`src/rtl/count_seq_check_pkg.sv`:
```
// Shared definitions for the count sequence checker.
// Latency: n/a (types and constants only).
// Backpressure: n/a.
package count_seq_check_pkg;

   // Checker state encoding
   typedef enum logic [1:0] {
      IDLE = 2'd0,
      SYNC = 2'd1,
      LOCK = 2'd2
   } state_t;

   // Width of the monitored count bus
   localparam int CNT_W = 3;

   // Default parameter values
   localparam int DEF_MODULUS  = 6;
   localparam int DEF_LOCK_CNT = 3;
   localparam int DEF_TIMEOUT  = 20;
   localparam int DEF_ERR_W    = 8;

endpackage

```
`src/rtl/count_seq_check_seq_next_val.sv`:
```
// Expected-successor and range check for a mod-MODULUS count value.
// Latency: purely combinational.
// Backpressure: none; outputs follow inputs directly.
module seq_next_val
   import count_seq_check_pkg::*;
#(
   parameter int MODULUS = DEF_MODULUS
) (
   input  logic [CNT_W-1:0] prev,
   input  logic [CNT_W-1:0] val,
   output logic             in_range,
   output logic             legal,
   output logic             is_wrap
);

   // One bit wider than the bus so prev=7 expects 8 and can never alias onto 0.
   logic [CNT_W:0] exp_val;
   logic           prev_top;

   assign prev_top = (prev == CNT_W'(MODULUS - 1));
   assign exp_val  = prev_top ? '0 : ({1'b0, prev} + (CNT_W+1)'(1));
   assign in_range = ({1'b0, val} < (CNT_W+1)'(MODULUS));
   assign legal    = in_range && ({1'b0, val} == exp_val);
   assign is_wrap  = legal && prev_top;

endmodule

```
`src/rtl/count_seq_check.sv`:
```
// Verifies a mod-MODULUS counter steps by one, tracking lock, errors, stalls and wraps.
// Latency: every output is registered; pulses appear the cycle after the causing edge.
// Backpressure: none; en=0 freezes all tracking state and suppresses pulses.
module count_seq_check
   import count_seq_check_pkg::*;
#(
   parameter int MODULUS  = DEF_MODULUS,
   parameter int LOCK_CNT = DEF_LOCK_CNT,
   parameter int TIMEOUT  = DEF_TIMEOUT,
   parameter int ERR_W    = DEF_ERR_W
) (
   input  logic             mclk,
   input  logic             rst,
   input  logic             en,
   input  logic [2:0]       cnt_in,
   output logic             locked,
   output logic             err_pulse,
   output logic             stall_pulse,
   output logic             wrap_pulse,
   output logic [ERR_W-1:0] err_cnt,
   output logic [ERR_W-1:0] wrap_cnt
);

   localparam int GW = $clog2(LOCK_CNT + 1);
   localparam int TW = $clog2(TIMEOUT + 1);

   state_t           state, state_nx;
   logic [CNT_W-1:0] prev, prev_nx;
   logic [GW-1:0]    good, good_nx, good_inc;
   logic [TW-1:0]    tcnt, tcnt_nx, tcnt_inc;
   logic             chg;
   logic             in_range, legal, is_wrap;
   logic             err_ev, stall_ev, wrap_ev;

   seq_next_val #(.MODULUS(MODULUS)) u_next (
      .prev     (prev),
      .val      (cnt_in),
      .in_range (in_range),
      .legal    (legal),
      .is_wrap  (is_wrap)
   );

   assign chg      = (cnt_in != prev);
   assign good_inc = good + GW'(1);
   assign tcnt_inc = tcnt + TW'(1);

   // Next-state and event decode; a value change always wins over timeout expiry.
   always_comb begin
      state_nx = state;
      prev_nx  = prev;
      good_nx  = good;
      tcnt_nx  = tcnt;
      err_ev   = 1'b0;
      stall_ev = 1'b0;
      wrap_ev  = 1'b0;
      if (en) begin
         case (state)
            IDLE: begin
               prev_nx = cnt_in;
               if (in_range) begin
                  state_nx = SYNC;
                  good_nx  = '0;
               end else begin
                  err_ev = 1'b1;
               end
            end
            SYNC: begin
               if (chg) begin
                  prev_nx = cnt_in;
                  tcnt_nx = '0;
                  if (legal) begin
                     wrap_ev = is_wrap;
                     if (good_inc == GW'(LOCK_CNT)) begin
                        state_nx = LOCK;
                        good_nx  = '0;
                     end else begin
                        good_nx = good_inc;
                     end
                  end else begin
                     good_nx = '0;
                  end
               end
            end
            LOCK: begin
               if (chg) begin
                  prev_nx = cnt_in;
                  tcnt_nx = '0;
                  if (legal) begin
                     wrap_ev = is_wrap;
                  end else begin
                     err_ev   = 1'b1;
                     state_nx = SYNC;
                     good_nx  = '0;
                  end
               end else if (tcnt_inc == TW'(TIMEOUT)) begin
                  stall_ev = 1'b1;
                  state_nx = SYNC;
                  good_nx  = '0;
                  tcnt_nx  = '0;
               end else begin
                  tcnt_nx = tcnt_inc;
               end
            end
            default: begin
               state_nx = IDLE;
               good_nx  = '0;
               tcnt_nx  = '0;
            end
         endcase
      end
   end

   // State, history and registered outputs; reset discards all history.
   always_ff @(posedge mclk) begin
      if (rst) begin
         state       <= IDLE;
         prev        <= '0;
         good        <= '0;
         tcnt        <= '0;
         locked      <= 1'b0;
         err_pulse   <= 1'b0;
         stall_pulse <= 1'b0;
         wrap_pulse  <= 1'b0;
         err_cnt     <= '0;
         wrap_cnt    <= '0;
      end else begin
         state       <= state_nx;
         prev        <= prev_nx;
         good        <= good_nx;
         tcnt        <= tcnt_nx;
         locked      <= (state_nx == LOCK);
         err_pulse   <= err_ev;
         stall_pulse <= stall_ev;
         wrap_pulse  <= wrap_ev;
         if ((err_ev || stall_ev) && (err_cnt != '1)) begin
            err_cnt <= err_cnt + ERR_W'(1);
         end
         if (wrap_ev) begin
            wrap_cnt <= wrap_cnt + ERR_W'(1);
         end
      end
   end

endmodule

```
`config.mk`:
```
export PLATFORM = asap7
export DESIGN_NAME = count_seq_check
export DESIGN_NICKNAME = d
export VERILOG_FILES = /design/src/rtl/count_seq_check_pkg.sv /design/src/rtl/count_seq_check_seq_next_val.sv /design/src/rtl/count_seq_check.sv
export SDC_FILE = /design/constraint.sdc
export NUM_CORES = 1
export LEC_CHECK = 0
export ABC_CLOCK_PERIOD_IN_PS = 665
export BUFFER_PORTS_ARGS = -buffer_cell BUFx2_ASAP7_75t_R
export CORE_MARGIN = 2
export CORE_UTILIZATION = 35
export CORNER = BC
export CTS_CLUSTER_DIAMETER = 40
export DETAILED_ROUTE_END_ITERATION = 8
export GPL_ROUTABILITY_DRIVEN = 0
export PLACE_DENSITY = 0.52
export SYNTH_ARGS = -nofsm -noshare
export SYNTH_HDL_FRONTEND = slang
export SYNTH_SLANG_ARGS = --single-unit
```
`constraint.sdc`:
```
# times in ps, capacitances in fF
create_clock -name mclk -period 665 [get_ports mclk]
set_input_delay 66.5 -clock mclk [delete_from_list [all_inputs] [get_ports mclk]]
set_output_delay 66.5 -clock mclk [all_outputs]
set_load 2 [all_outputs]
```
== Yosys cells after proc, flatten, opt, wreduce, memory -nomap -nowiden ==
Cells that the tools add are included.

* Add/subtract/negate cells: 5
* Magnitude comparators: 1
* Eq/ne operators: 14
* Muxes and demuxes: 37
* Bitwise logic cells: 1
* Reductions and logical operators: 10

{| class="wikitable"
|+ Operator list
! operator !! number
|-
| two-way mux 2 bit || 15
|-
| adder 8 x 1 -> 8 bit, second input constant || 2
|-
| two-way mux 5 bit || 3
|-
| case mux 5 bit (3 select lines) || 1
|-
| two-way mux 1 bit || 12
|-
| case mux 2 bit (3 select lines) || 2
|-
| != test 8 bit, second input constant || 1
|-
| equality test 2 bit, second input constant || 3
|-
| != test 3 bit, second input constant || 2
|-
| case mux 3 bit (2 select lines) || 1
|-
| AND reduction 3 bit || 2
|-
| adder 5 x 1 -> 5 bit, second input constant || 1
|-
| equality test 5 bit, second input constant || 1
|-
| AND reduction 5 bit || 1
|-
| adder 3 x 1 -> 4 bit, second input constant || 1
|-
| equality test 3 x 4 -> 1 bit || 1
|-
| two-way mux 4 bit || 1
|-
| != test 2 x 1 -> 1 bit, second input constant || 2
|-
| equality test 3 bit, second input constant || 1
|-
| logical AND 1 bit || 3
|-
| < comparator 3 bit, second input constant || 1
|-
| two-way mux 3 bit || 1
|-
| != test 3 bit || 1
|-
| adder 2 x 1 -> 2 bit, second input constant || 1
|-
| other kinds (8) || 8
|}

* Register bits: 32
* Input bits: 6
* Output and inout bits: 20
* Word-level logic and storage cells: 78

== Longest topological paths before layout ==
Gate-level depths: netlist (run 1).

* Word-level depth: 10
* Gate-level depth with buffers: 9
* Mapped depth without buffers: 7

== By module ==
Synthesis (run 1) repeated with hierarchy kept, for this count alone.

* Cells, all modules: 216
* Area total of the unflattened synthesis: 26.827 um^2

{| class="wikitable"
|+ Modules (own cells, without submodules)
! module !! instances !! cells an instance !! area an instance (um^2) !! seq. area each (um^2)
|-
| count_seq_check || 1 || 196 || 25.209 || 9.331
|-
| seq_next_val || 1 || 20 || 1.618 || 0.000
|}

== Worst setup path before layout (run 1) ==
OpenSTA, ideal clock, no wires.

* Path type: input -> register
* Start: input port cnt_in[2]
* End: register err_cnt[0]
* Arrival: 241.2 ps
* Setup slack: 408.9 ps
* Cell stages on the path: 8
* Path through: BUFx6f -> XOR2x1 -> AND4x2 -> AND4x1 -> AOI21x1 -> OAI22x1 -> XNOR2x2 -> AND2x4

* Word-level cells in the longest chain between the ends: 8

{| class="wikitable"
|+ RTL lines
! what !! line !! source
|-
| from (decl) || count_seq_check.sv:15 || <nowiki>input logic [2:0] cnt_in,</nowiki>
|-
| < comparator 3 bit or equality test 3 x 4 -> 1 bit (tied branches) || count_seq_check_seq_next_val.sv:22, count_seq_check_seq_next_val.sv:23 ||
|-
| logical AND 1 bit || count_seq_check_seq_next_val.sv:23 || <nowiki>assign legal = in_range && ({1'b0, val} == exp_val);</nowiki>
|-
| two-way mux 1 bit || count_seq_check.sv:88 || <nowiki>if (legal) begin</nowiki>
|-
| two-way mux 1 bit || count_seq_check.sv:85 || <nowiki>if (chg) begin</nowiki>
|-
| case mux 1 bit (2 select lines) || count_seq_check.sv:57 || <nowiki>case (state)</nowiki>
|-
| two-way mux 1 bit || count_seq_check.sv:56 || <nowiki>if (en) begin</nowiki>
|-
| logical OR 1 bit (*) || count_seq_check.sv:135 || <nowiki>if ((err_ev || stall_ev) && (err_cnt != '1)) begin</nowiki>
|-
| logical AND 1 bit (*) || count_seq_check.sv:135 ||
|-
| to (signal assigned) || count_seq_check.sv:136 || <nowiki>err_cnt <= err_cnt + ERR_W'(1);</nowiki>
|-
| to (decl) || count_seq_check.sv:20 || <nowiki>output logic [ERR_W-1:0] err_cnt,</nowiki>
|}

Mark *: on every way between the ends. The rest lies on a longest branch, timed or not.
A chain may end at the register's enable or synchronous reset.

== Worst setup path in the final report (run 1) ==
* Start: register state[0]
* End: register wrap_cnt[7]

* Word-level cells in the longest chain between the ends: 4

{| class="wikitable"
|+ RTL lines
! what !! line !! source
|-
| from (decl) || count_seq_check.sv:27 || <nowiki>state_t state, state_nx;</nowiki>
|-
| from (signal assigned) || count_seq_check.sv:127 || <nowiki>state <= state_nx;</nowiki>
|-
| equality test 2 bit or equality test 2 x 1 -> 1 bit (tied branches) || count_seq_check.sv:57 ||
|-
| OR reduction 2 bit (no source line) (*) || - ||
|-
| two-way mux 1 bit (*) || - ||
|-
| two-way mux 1 bit (*) || count_seq_check.sv:56 ||
|-
| to (signal assigned) || count_seq_check.sv:139 || <nowiki>wrap_cnt <= wrap_cnt + ERR_W'(1);</nowiki>
|-
| to (decl) || count_seq_check.sv:21 || <nowiki>output logic [ERR_W-1:0] wrap_cnt</nowiki>
|}

Marked as above.

==> metrics.md, run 1 <==
| Metric | Value |
|---|---|
| Place WS | 385 ps |
| Drc violations | 0 |
| Num rows | 31 |
| P_leak | 18.8 nW |
| Synth area leaders | DFFHQNx1 35%, INVx1 5.9%, NAND2x1 5.9% |
| R2r setup slk | 415 ps |
| Tmin final | 250 ps |
| Power Density | 4830 mW/mm^2 |
| I/O Buffers | 25 |
| Seq cells post-synth | 32 |
| Die area | 162 um^2 |
| Final TNS setup | 0 ps |
| Die W | 12.7 um |
| Ports | 26 |
| Most frequent cell after synthesis | INVx1 |
| Final Cycle Share | 37.5% |
| Maximum buffer depth of the clock tree | 2 |
| Cell taking the most area after synthesis | DFFHQNx1 |
| Final WL | 475 um |
| Kind of critical path | reg -> reg |
| Post-synthesis async set-or-reset flop share | 0% |
| Max-cap violations | 0 |
| WHS Endpoint | err_cnt[7]$_SDFFE_PP0P_ |
| Post-synthesis cell count | 222 |
| Top-area cell type share of the netlist area | 34.9% |
| Chip height | 12.7 um |
| Post-route cell area | 30.3 um^2 |
| # hold bufs at CTS | 0 |
| Final Power | 0.146 mW |
| Post_cts resized | 0 |
| M4 routed WL | 35 um |
| FF-to-FF End | wrap_cnt[7]$_SDFFE_PP0P_ |
| Skew final | 3.13 ps |
| Synthesized cell area | 26.8 um^2 |
| Vias per cell | 5.95 |
| Synth-to-layout area growth | 13.0% |
| Clock transition at the registers of the reported paths | 24 ps |
| DRT Pass-1 Iters | 2 |
| Global route overflow | 0 |
| Crit end category | flop |
| Placed inst area | 29.6 um^2 |
| Fmax | 4.01 GHz |
| Initial Utilization | 37.0% |
| Syn_area_per_cell | 0.121 um^2 |
| N_diodes | 0 |
| RSZ-0062 raised after global routing | false |
| Initial drt markers | 20 |
| HP Class | reg -> reg |
| Num CTS Buffers | 5 |
| Hold path cells | 1 |
| Max VDD drop | 1.11 mV |
| Clock Tree Root | BUFx2 |
| Startpoint Class | flop |
| Synth warn | 1 |
| Hold Startpoint | err_cnt[7]$_SDFFE_PP0P_ |
| DRT M2 WL | 207 um |
| Detail Placement HPWL | 365 um |
| Total track usage | 3.62% |
| Commonest cells in the synthesized netlist | 36 x INVx1, 32 x DFFHQNx1, 18 x NAND2x1, 14 x AND3x1, 13 x AO21x1 |
| Average wire per standard cell | 1.54 um |
| CTS HTree Levels | 2 |
| Worst path required time | 696 ps |
| CP max FO | 11 |
| Clock net sink count | 32 |
| First-pass GRT wire length | 796 um |
| Status | finished clean |
| Fin Hold WS | 36.8 ps |
| Syn_nets | 228 |
| Post-synth cell types | 31 |
| TritonCTS clock tree | done |
| Clock Latency Late Sink | 37 ps |
| Worst slew margin | 60.8% |
| Core area | 72.3 um^2 |
| Reg2Reg Depth | 6 |
| Vias in the first global route | 1743 |
| Reg2reg start | state[0]$_SDFF_PP0_ |
| Share of post-route cells with drive strength above 1 | 31.3% |
| Via count | 1832 |
| CP arrival | 280 ps |
| Final setup vio count | 0 |
| Final Hold Viols | 0 |
| Remaining antenna violation count after routing | 0 |
| Final worst slack | 415 ps |
| Largest net degree at the start of global routing | 25 |
| Least-Margin Pin Slew | 125 ps |
| Most used flip-flop cell after synthesis | DFFHQNx1 |
| Post-CTS Setup Bufs | 0 |
| Slew Viols, Final | 0 |
| Sequential area share after synthesis | 34.9% |
| Nets | 251 |
| M3 WL | 219 um |
==> sequential cells by signal (all words and copies together) (netlist names), 2 cells and up <==
signal / cells
err_cnt: 8
wrap_cnt: 8
state: 2
good: 2
tcnt: 5
prev: 3
==> how the worst max path moves through the flow <==
stage / end / depth (start not counted) / from / slack, ps
final: wrap_cnt[7]$_SDFFE_PP0P_ / 6 / state[0]$_SDFF_PP0_ / 415
after global routing: wrap_cnt[7]$_SDFFE_PP0P_ / 6 / state[0]$_SDFF_PP0_ / 409
after CTS: wrap_cnt[7]$_SDFFE_PP0P_ / 6 / state[0]$_SDFF_PP0_ / 416
after detailed placement: err_cnt[0]$_SDFFE_PP0P_ / 8 / cnt_in[2] / 385
after global placement: err_cnt[0]$_SDFFE_PP0P_ / 8 / cnt_in[2] / 389
after floorplan: err_cnt[0]$_SDFFE_PP0P_ / 8 / cnt_in[2] / 409
==> power by group <==
part / switching (mW) / total, mW / internal [mW]
Combinational: 0.0133 / 0.0242 / 0.0109
Clock: 0.0261 / 0.0443 / 0.0181
Sequential: 0.00332 / 0.0776 / 0.0742
==> cells in the final DEF (no fill, tap or decap), types with 2 or more instances in the layout <==
master     n
INVx1     36
DFFHQNx1  32
BUFx2     30
NAND2x1   18
AND3x1    14
AO21x1    13
AND2x2    12
OR3x1     11
NOR2x1    10
AND4x1     8
XNOR2x2    8
AOI21x1    6
OA21x2     6
OR5x1      5
AND3x2     5
OA211x2    5
OR4x1      4
OR2x2      3
OAI21x1    3
XNOR2x1    2
XOR2x1     2
AND5x1     2
OAI22x1    2
BUFx4f     2
==> through the flow <==
stage / utilization, % / std cells
5_1_grt: 41.8 / 308
6_report: 41.8 / 308
4_1_cts: 41.8 / 308
2_1_floorplan: - / 222
3_3_place_gp: 40.9 / 300
3_5_place_dp: 40.9 / 300
==> layer usage <==
| layer | GRT usage [%] | up-vias | part of all wire [%] |
|---|---|---|---|
| M5 | 0.990 | 0 | 2.5 |
| M2 | 7.96 | 963 | 44 |
| M7 | 0 | - | 0 |
| M1 | - | 784 | - |
| M4 | 1.38 | 18 | 7.4 |
| M6 | 0 | 0 | 0 |
| M3 | 7.23 | 67 | 46 |
==> kinds of logic (layout without fill, tap and decap cells) <==
logic type | count (synthesis) | count (layout) | synth area share [%]
and+or+nand+nor | 94 | 94 | 32.7
adders and majority gates | 1 | 1 | 0.490
buffers and inverters | 45 | 69 | 8.93
AOI/OAI and AO/OA | 38 | 38 | 15.6
xor gates and xnor gates | 12 | 12 | 7.41
DFF | 32 | 32 | 34.9
==> critical path: stages, from the launching register on <==
cell	delay, ps
DFFHQNx1	70
XNOR2x2	34
OR5x1	35
AO21x1	33
OR5x1	43
XNOR2x1	10
AND2x2	15
==> area by class of cell <==
cell class                      count  area (um^2)
Clock inverter                      1       0.0729
Tap cell                           62         1.81
Clock buffer                        7        0.598
Timing Repair Buffer               25         1.82
Sequential cell                    32         9.33
Inverter                           36         1.57
Fill cell                         413         42.1
Multi-Input combinational cell    145         15.0
Note: power is estimated with default switching activity, not from simulation.
==> run 2, diff against run 1 <==
--- a/config.mk
+++ b/config.mk
@@ -5,7 +5,7 @@
 export SDC_FILE = /design/constraint.sdc
 export NUM_CORES = 1
 export LEC_CHECK = 0
-export ABC_CLOCK_PERIOD_IN_PS = 665
+export ABC_CLOCK_PERIOD_IN_PS = 257
 export BUFFER_PORTS_ARGS = -buffer_cell BUFx2_ASAP7_75t_R
 export CORE_MARGIN = 2
 export CORE_UTILIZATION = 35
==> constraint.sdc (replaced) <==
# times in ps, capacitances in fF
create_clock -name mclk -period 257 [get_ports mclk]
set_input_delay 25.7 -clock mclk [delete_from_list [all_inputs] [get_ports mclk]]
set_output_delay 25.7 -clock mclk [all_outputs]
set_load 2 [all_outputs]
==> run 2 against run 1 <==
Effect of this change:
- worst setup slack lost 400 ps
- die area is the same
- clock skew shrank 0.11 ps
- cell count grew 1.3%
- sequential share of layout area shrank 0.37 points
- worst hold slack lost 34 ps
==> metrics.md, run 2 (synthesized netlist as in run 1, its figures left out) <==
| Metric | Value |
|---|---|
| CP arrival | 268 ps (was 280 ps) |
| Max VDD drop | 2.70 mV (was 1.11 mV) |
| HP Class | in -> reg (was reg -> reg) |
| Fmax | 4.20 GHz (was 4.01 GHz) |
| Max-cap violations | 0 (unchanged) |
| Final Power | 0.375 mW (was 0.146 mW) |
| Ports | 26 (unchanged) |
| Least-Margin Pin Slew | 81.9 ps (was 125 ps) |
| Final WL | 476 um (was 475 um) |
| Place WS | 17.3 ps (was 385 ps) |
| Final worst slack | 19.1 ps (was 415 ps) |
| Startpoint Class | flop (unchanged) |
| Power Density | 12300 mW/mm^2 (was 4830 mW/mm^2) |
| Average wire per standard cell | 1.53 um (was 1.54 um) |
| P_leak | 19.2 nW (was 18.8 nW) |
| Final Hold Viols | 0 (unchanged) |
| Num CTS Buffers | 5 (unchanged) |
| First-pass GRT wire length | 786 um (was 796 um) |
| Share of post-route cells with drive strength above 1 | 32.4% (was 31.3%) |
| Maximum buffer depth of the clock tree | 2 (unchanged) |
| CTS HTree Levels | 2 (unchanged) |
| I/O Buffers | 25 (unchanged) |
| Top Registers | err_cnt: 8 flops, wrap_cnt: 8 flops, tcnt: 5 flops (unchanged) |
| Final Cycle Share | 92.6% (was 37.5%) |
| Die W | 12.7 um (unchanged) |
| Total track usage | 3.65% (was 3.62%) |
| # hold bufs at CTS | 0 (unchanged) |
| Slew Viols, Final | 0 (unchanged) |
| Vias in the first global route | 1693 (was 1743) |
| Family with the most delay on the worst path | simple AND/OR/NAND/NOR gates (unchanged) |
| Skew final | 3.02 ps (was 3.13 ps) |
| Chip height | 12.7 um (unchanged) |
| Fin Hold WS | 3.27 ps (was 36.8 ps) |
| Num rows | 31 (unchanged) |
| Detail Placement HPWL | 364 um (was 365 um) |
| Largest stage delay, worst path | 54 ps (was 70 ps) |
| Kind of critical path | reg -> reg (unchanged) |
| Final setup vio count | 0 (unchanged) |
| CP max FO | 10 (was 11) |
| TritonCTS clock tree | done (unchanged) |
| Initial Utilization | 37.0% (unchanged) |
| CP cell instances | XOR2x1 > AND4x2 > AND4x1 > AOI21x1 > OAI22x1 > XNOR2x2 > AND2x4 (was XNOR2x2 > OR5x1 > AO21x1 > OR5x1 > XNOR2x1 > AND2x2) |
| Utilization after layout | 42.3% (was 41.8%) |
| Via count | 1820 (was 1832) |
| Status | finished clean (unchanged) |
| Post_cts resized | 0 (unchanged) |
| Initial drt markers | 33 (was 20) |
| Most common cell after layout, fill and taps aside | INVx1 (unchanged) |
| Post-CTS Setup Bufs | 0 (unchanged) |
| Drc violations | 0 (unchanged) |
| Clock Tree Root | BUFx2 (unchanged) |
| Synth-to-layout area growth | 14.4% (was 13.0%) |
| Crit end category | flop (unchanged) |
| Global route overflow | 0 (unchanged) |
| Clock Latency Late Sink | 37 ps (about the same) |
| RSZ-0062 raised after global routing | false (unchanged) |
| Most frequent cells in the layout | 36 x INVx1, 32 x DFFHQNx1, 30 x BUFx2, 18 x NAND2x1, 14 x AND3x1 (unchanged) |
| Vias per cell | 5.83 (was 5.95) |
| Crit path buf inv count | 0 (unchanged) |
| Largest net degree at the start of global routing | 17 (was 25) |
| Tmin final | 238 ps (was 250 ps) |
| Slowest stage cell on the critical path | DFFHQNx1 (unchanged) |
| Nets | 256 (was 251) |
| Clock net sink count | 32 (unchanged) |
| Worst slew margin | 74.4% (was 60.8%) |
| Core area | 72.3 um^2 (unchanged) |
| Remaining antenna violation count after routing | 0 (unchanged) |
| DRT Pass-1 Iters | 2 (unchanged) |
| N_diodes | 0 (unchanged) |
| Die area | 162 um^2 (unchanged) |
| Clock transition at the registers of the reported paths | 23 ps (was 24 ps) |
| Final TNS setup | 0 ps (unchanged) |
| Worst path required time | 288 ps (was 696 ps) |
==> run 2: cell types whose count changed in the layout (fill, tap and decap cells not counted) <==
cell,delta
INVx3,-1
BUFx3,+5
==> run 2: worst paths after layout <==
check,slack (ps),start,cells past startpoint,end
setup / recovery,19,prev[1]$_SDFFE_PP0P_,7,err_cnt[0]$_SDFFE_PP0P_
hold / removal,3,rst,2,err_cnt[7]$_SDFFE_PP0P_
hold reg to reg,36,err_cnt[7]$_SDFFE_PP0P_,1,err_cnt[7]$_SDFFE_PP0P_
setup reg to reg,19,prev[1]$_SDFFE_PP0P_,7,err_cnt[0]$_SDFFE_PP0P_
==> run 2: metal layers <==
layer / vias up / routed length (um) / track usage [%]
M1: 795 / - / -
M2: 942 / 219 / 8.60
M3: 67 / 208 / 6.68
M4: 16 / 35 / 1.38
M5: 0 / 14 / 1.14
M6: 0 / 0 / 0
M7: - / 0 / 0
==> run 2: layout make-up <==
| type | count | area [um^2] |
|---|---|---|
| Sequential cell | 32 | 9.33 |
| Inverter | 36 | 1.57 |
| Clock buffer | 7 | 0.598 |
| Multi-Input combinational cell | 145 | 15.0 |
| Timing Repair Buffer | 30 | 2.26 |
| Tap cell | 62 | 1.81 |
| Fill cell | 397 | 41.7 |
==> run 2: stage by stage <==
| step | instance area (um^2) | std cells |
|---|---|---|
| detailed placement | 30.0 | 305 |
| finish | 30.6 | 312 |
| floorplan | 26.8 | 222 |
| CTS | 30.6 | 312 |
| global placement | 30.0 | 305 |
| global route | 30.6 | 312 |
==> run 2: where the power goes <==
group          leakage, nW  internal, mW  switching [mW]
Combinational         13.6        0.0300          0.0384
Clock                0.391        0.0449          0.0653
Sequential            5.25         0.192         0.00487
Total                 19.2         0.267           0.109
==> run 3, diff against run 2 <==
--- a/config.mk
+++ b/config.mk
@@ -5,7 +5,7 @@
 export SDC_FILE = /design/constraint.sdc
 export NUM_CORES = 1
 export LEC_CHECK = 0
-export ABC_CLOCK_PERIOD_IN_PS = 257
+export ABC_CLOCK_PERIOD_IN_PS = 205
 export BUFFER_PORTS_ARGS = -buffer_cell BUFx2_ASAP7_75t_R
 export CORE_MARGIN = 2
 export CORE_UTILIZATION = 35
@@ -13,7 +13,8 @@
 export CTS_CLUSTER_DIAMETER = 40
 export DETAILED_ROUTE_END_ITERATION = 8
 export GPL_ROUTABILITY_DRIVEN = 0
-export PLACE_DENSITY = 0.52
+export PLACE_DENSITY = 0.53
+export REMOVE_ABC_BUFFERS = 1
 export SYNTH_ARGS = -nofsm -noshare
 export SYNTH_HDL_FRONTEND = slang
 export SYNTH_SLANG_ARGS = --single-unit
==> constraint.sdc (replaced) <==
# times in ps, capacitances in fF
create_clock -name mclk -period 205 [get_ports mclk]
set_input_delay 20.5 -clock mclk [delete_from_list [all_inputs] [get_ports mclk]]
set_output_delay 20.5 -clock mclk [all_outputs]
set_load 1 [all_outputs]
==> run 3 against run 2 <==
Effect of this change:
- critical path type unchanged
- worst hold slack gained 1.5 ps
- largest cell class unchanged
- combinational power is 71% higher
- clock power rose by 33%
- clock-buffer cell count stayed put
- the flow now finishes with violations (setup timing)
- critical endpoint is now wrap_cnt[7]$_SDFFE_PP0P_
- global-route usage up 0.43 points
- design area grew 13%
- critical path depth unchanged
==> metrics.md, run 3 (synthesized netlist as in run 1, its figures left out) <==
| Metric | Value |
|---|---|
| Average wire per standard cell | 1.54 um (was 1.53 um) |
| HP Class | in -> reg (unchanged) |
| Num rows | 31 (unchanged) |
| Pint | 0.359 mW (was 0.267 mW) |
| Place WS | -21.7 ps (was 17.3 ps) |
| Die W | 12.7 um (unchanged) |
| Switching share of power | 29.4% (was 28.9%) |
| Synth-to-layout area growth | 28.9% (was 14.4%) |
| Clock transition at the registers of the reported paths | 25 ps (was 23 ps) |
| Final WL | 540 um (was 476 um) |
| Global route overflow | 0 (unchanged) |
| Final Power | 0.509 mW (was 0.375 mW) |
| Final Hold Viols | 0 (unchanged) |
| Detail Placement HPWL | 422 um (was 364 um) |
| Maximum buffer depth of the clock tree | 2 (unchanged) |
| Clock power share | 28.8% (was 29.3%) |
| CP arrival | 249 ps (was 268 ps) |
| Initial drt markers | 31 (was 33) |
| N_diodes | 0 (unchanged) |
| Worst path required time | 235 ps (was 288 ps) |
| P_leak | 23.8 nW (was 19.2 nW) |
| Most common cell after layout, fill and taps aside | BUFx3 (was INVx1) |
| Top Registers | err_cnt: 8 flops, wrap_cnt: 8 flops, tcnt: 5 flops (unchanged) |
| Vias per cell | 5.87 (was 5.83) |
| TritonCTS clock tree | done (unchanged) |
| Initial Utilization | 37.0% (unchanged) |
| Clock Tree Root | BUFx2 (unchanged) |
| Num CTS Buffers | 5 (unchanged) |
| Via count | 2061 (was 1820) |
| I/O Buffers | 25 (unchanged) |
| Drc violations | 0 (unchanged) |
| Nets | 294 (was 256) |
| Final Cycle Share | 107% (was 92.6%) |
| Remaining antenna violation count after routing | 0 (unchanged) |
| Kind of critical path | reg -> reg (unchanged) |
| Share of post-route cells with drive strength above 1 | 43.9% (was 32.4%) |
| First-pass GRT wire length | 885 um (was 786 um) |
| Clock net sink count | 32 (unchanged) |
| Power Density | 14800 mW/mm^2 (was 12300 mW/mm^2) |
| Max VDD drop | 3.62 mV (was 2.70 mV) |
| Die area | 162 um^2 (unchanged) |
| Slew Viols, Final | 0 (unchanged) |
| Least-Margin Pin Slew | 36.7 ps (was 81.9 ps) |
| Gate power share | 23.0% (was 18.2%) |
| Max-cap violations | 0 (unchanged) |
| Crit end category | flop (unchanged) |
| Most frequent cells in the layout | 38 x BUFx3, 34 x INVx1, 31 x BUFx2, 31 x DFFHQNx1, 15 x NAND2x1 (was 36 x INVx1, 32 x DFFHQNx1, 30 x BUFx2, 18 x NAND2x1, 14 x AND3x1) |
| Total track usage | 4.08% (was 3.65%) |
| Startpoint Class | flop (unchanged) |
| RSZ-0062 raised after global routing | true (was false) |
| Ports | 26 (unchanged) |
| Failing checks | setup timing |
| Fmax | 4.58 GHz (was 4.20 GHz) |
| DRT Pass-1 Iters | 3 (was 2) |
| Net Sw Power | 0.150 mW (was 0.109 mW) |
| Skew final | 4.04 ps (was 3.02 ps) |
| Vias in the first global route | 1919 (was 1693) |
| Core area | 72.3 um^2 (unchanged) |
| Status | complete, but fails checks (was finished clean) |
| Fin Hold WS | 4.75 ps (was 3.27 ps) |
| Clock Latency Late Sink | 38 ps (was 37 ps) |
| Largest net degree at the start of global routing | 14 (was 17) |
| Tmin final | 219 ps (was 238 ps) |
| Sequential Power Share | 48.3% (was 52.5%) |
| CP max FO | 5 (was 10) |
| Chip height | 12.7 um (unchanged) |
| CTS HTree Levels | 2 (unchanged) |
| Worst slew margin | 88.5% (was 74.4%) |
| Final setup vio count | 18 (was 0) |
| Final worst slack | -13.6 ps (was 19.1 ps) |
run 3: cell count changes in the layout (fill, tap and decap cells not counted), moves of 2 or more:
cell     previous run  this run
BUFx3               5        38
BUFx6f              0         3
NAND2x1            18        15
NAND2x2             0         3
AO21x1             13        11
AO21x2              1         3
INVx1              36        34
run 3: stage by stage:
stage / TNS [ps] / instance area, um^2 / utilization [%] / cells
floorplan: -268 / 26.0 / - / 213
global placement: -348 / 32.6 / 45.1 / 334
detailed placement: -376 / 32.6 / 45.1 / 334
CTS: -145 / 34.4 / 47.6 / 350
global route: -267 / 34.5 / 47.7 / 351
finish: -161 / 34.5 / 47.7 / 351
run 3: area by class of cell:
class	instances	area (um^2)
Sequential cell	32	9.35
Tap cell	62	1.81
Clock buffer	7	0.598
Timing Repair Buffer	67	5.66
Inverter	36	1.63
Clock inverter	1	0.0729
Multi-Input combinational cell	146	15.4
Fill cell	395	37.8
run 3: power groups by stage:
| stage | clock [mW] | sequential (mW) | combinational [mW] |
|---|---|---|---|
| 4_1_cts | 0.149 | 0.246 | 0.116 |
| 3_3_place_gp | 0 | 0.255 | 0.106 |
| 5_1_grt | 0.156 | 0.246 | 0.122 |
| 2_1_floorplan | 0 | 0.260 | 0.0634 |
| 3_5_place_dp | 0 | 0.255 | 0.105 |
| 6_report | 0.146 | 0.246 | 0.117 |
run 3: final timing paths:
path | from | to | slack, ps | depth (start not counted)
max | prev[1]$_SDFFE_PP0P_ | wrap_cnt[7]$_SDFFE_PP0P_ | -14 | 7
min | cnt_in[0] | prev[0]$_SDFFE_PP0P_ | 5 | 2
max reg2reg | prev[1]$_SDFFE_PP0P_ | wrap_cnt[7]$_SDFFE_PP0P_ | -14 | 7
min reg2reg | err_cnt[7]$_SDFFE_PP0P_ | err_cnt[7]$_SDFFE_PP0P_ | 37 | 1
run 3: per-layer routing:
metal	vias to the layer above	wire length [um]	global-route usage, %
M7	-	0	0
M6	0	0	0
M5	0	9	0.915
M4	16	42	1.59
M3	84	252	7.77
M2	1088	236	9.53
M1	873	-	-
run 3: critical path, cell delays in order, from the launching register on:
cell and delay, ps:
DFFHQNx2 55, XNOR2x1 19, OR4x1 26, AND3x2 19, AO21x2 23, OR5x1 40
XNOR2x1 11, AND2x2 15
run 3: timing repair:
action,in CTS,in global routing
setup buffers,6,1
hold endpoints to repair,4,0
endpoints found under the setup margin,25,25
resized for setup,11,1
hold buffers,1,0
pin swaps,21,7
cloned,1,0
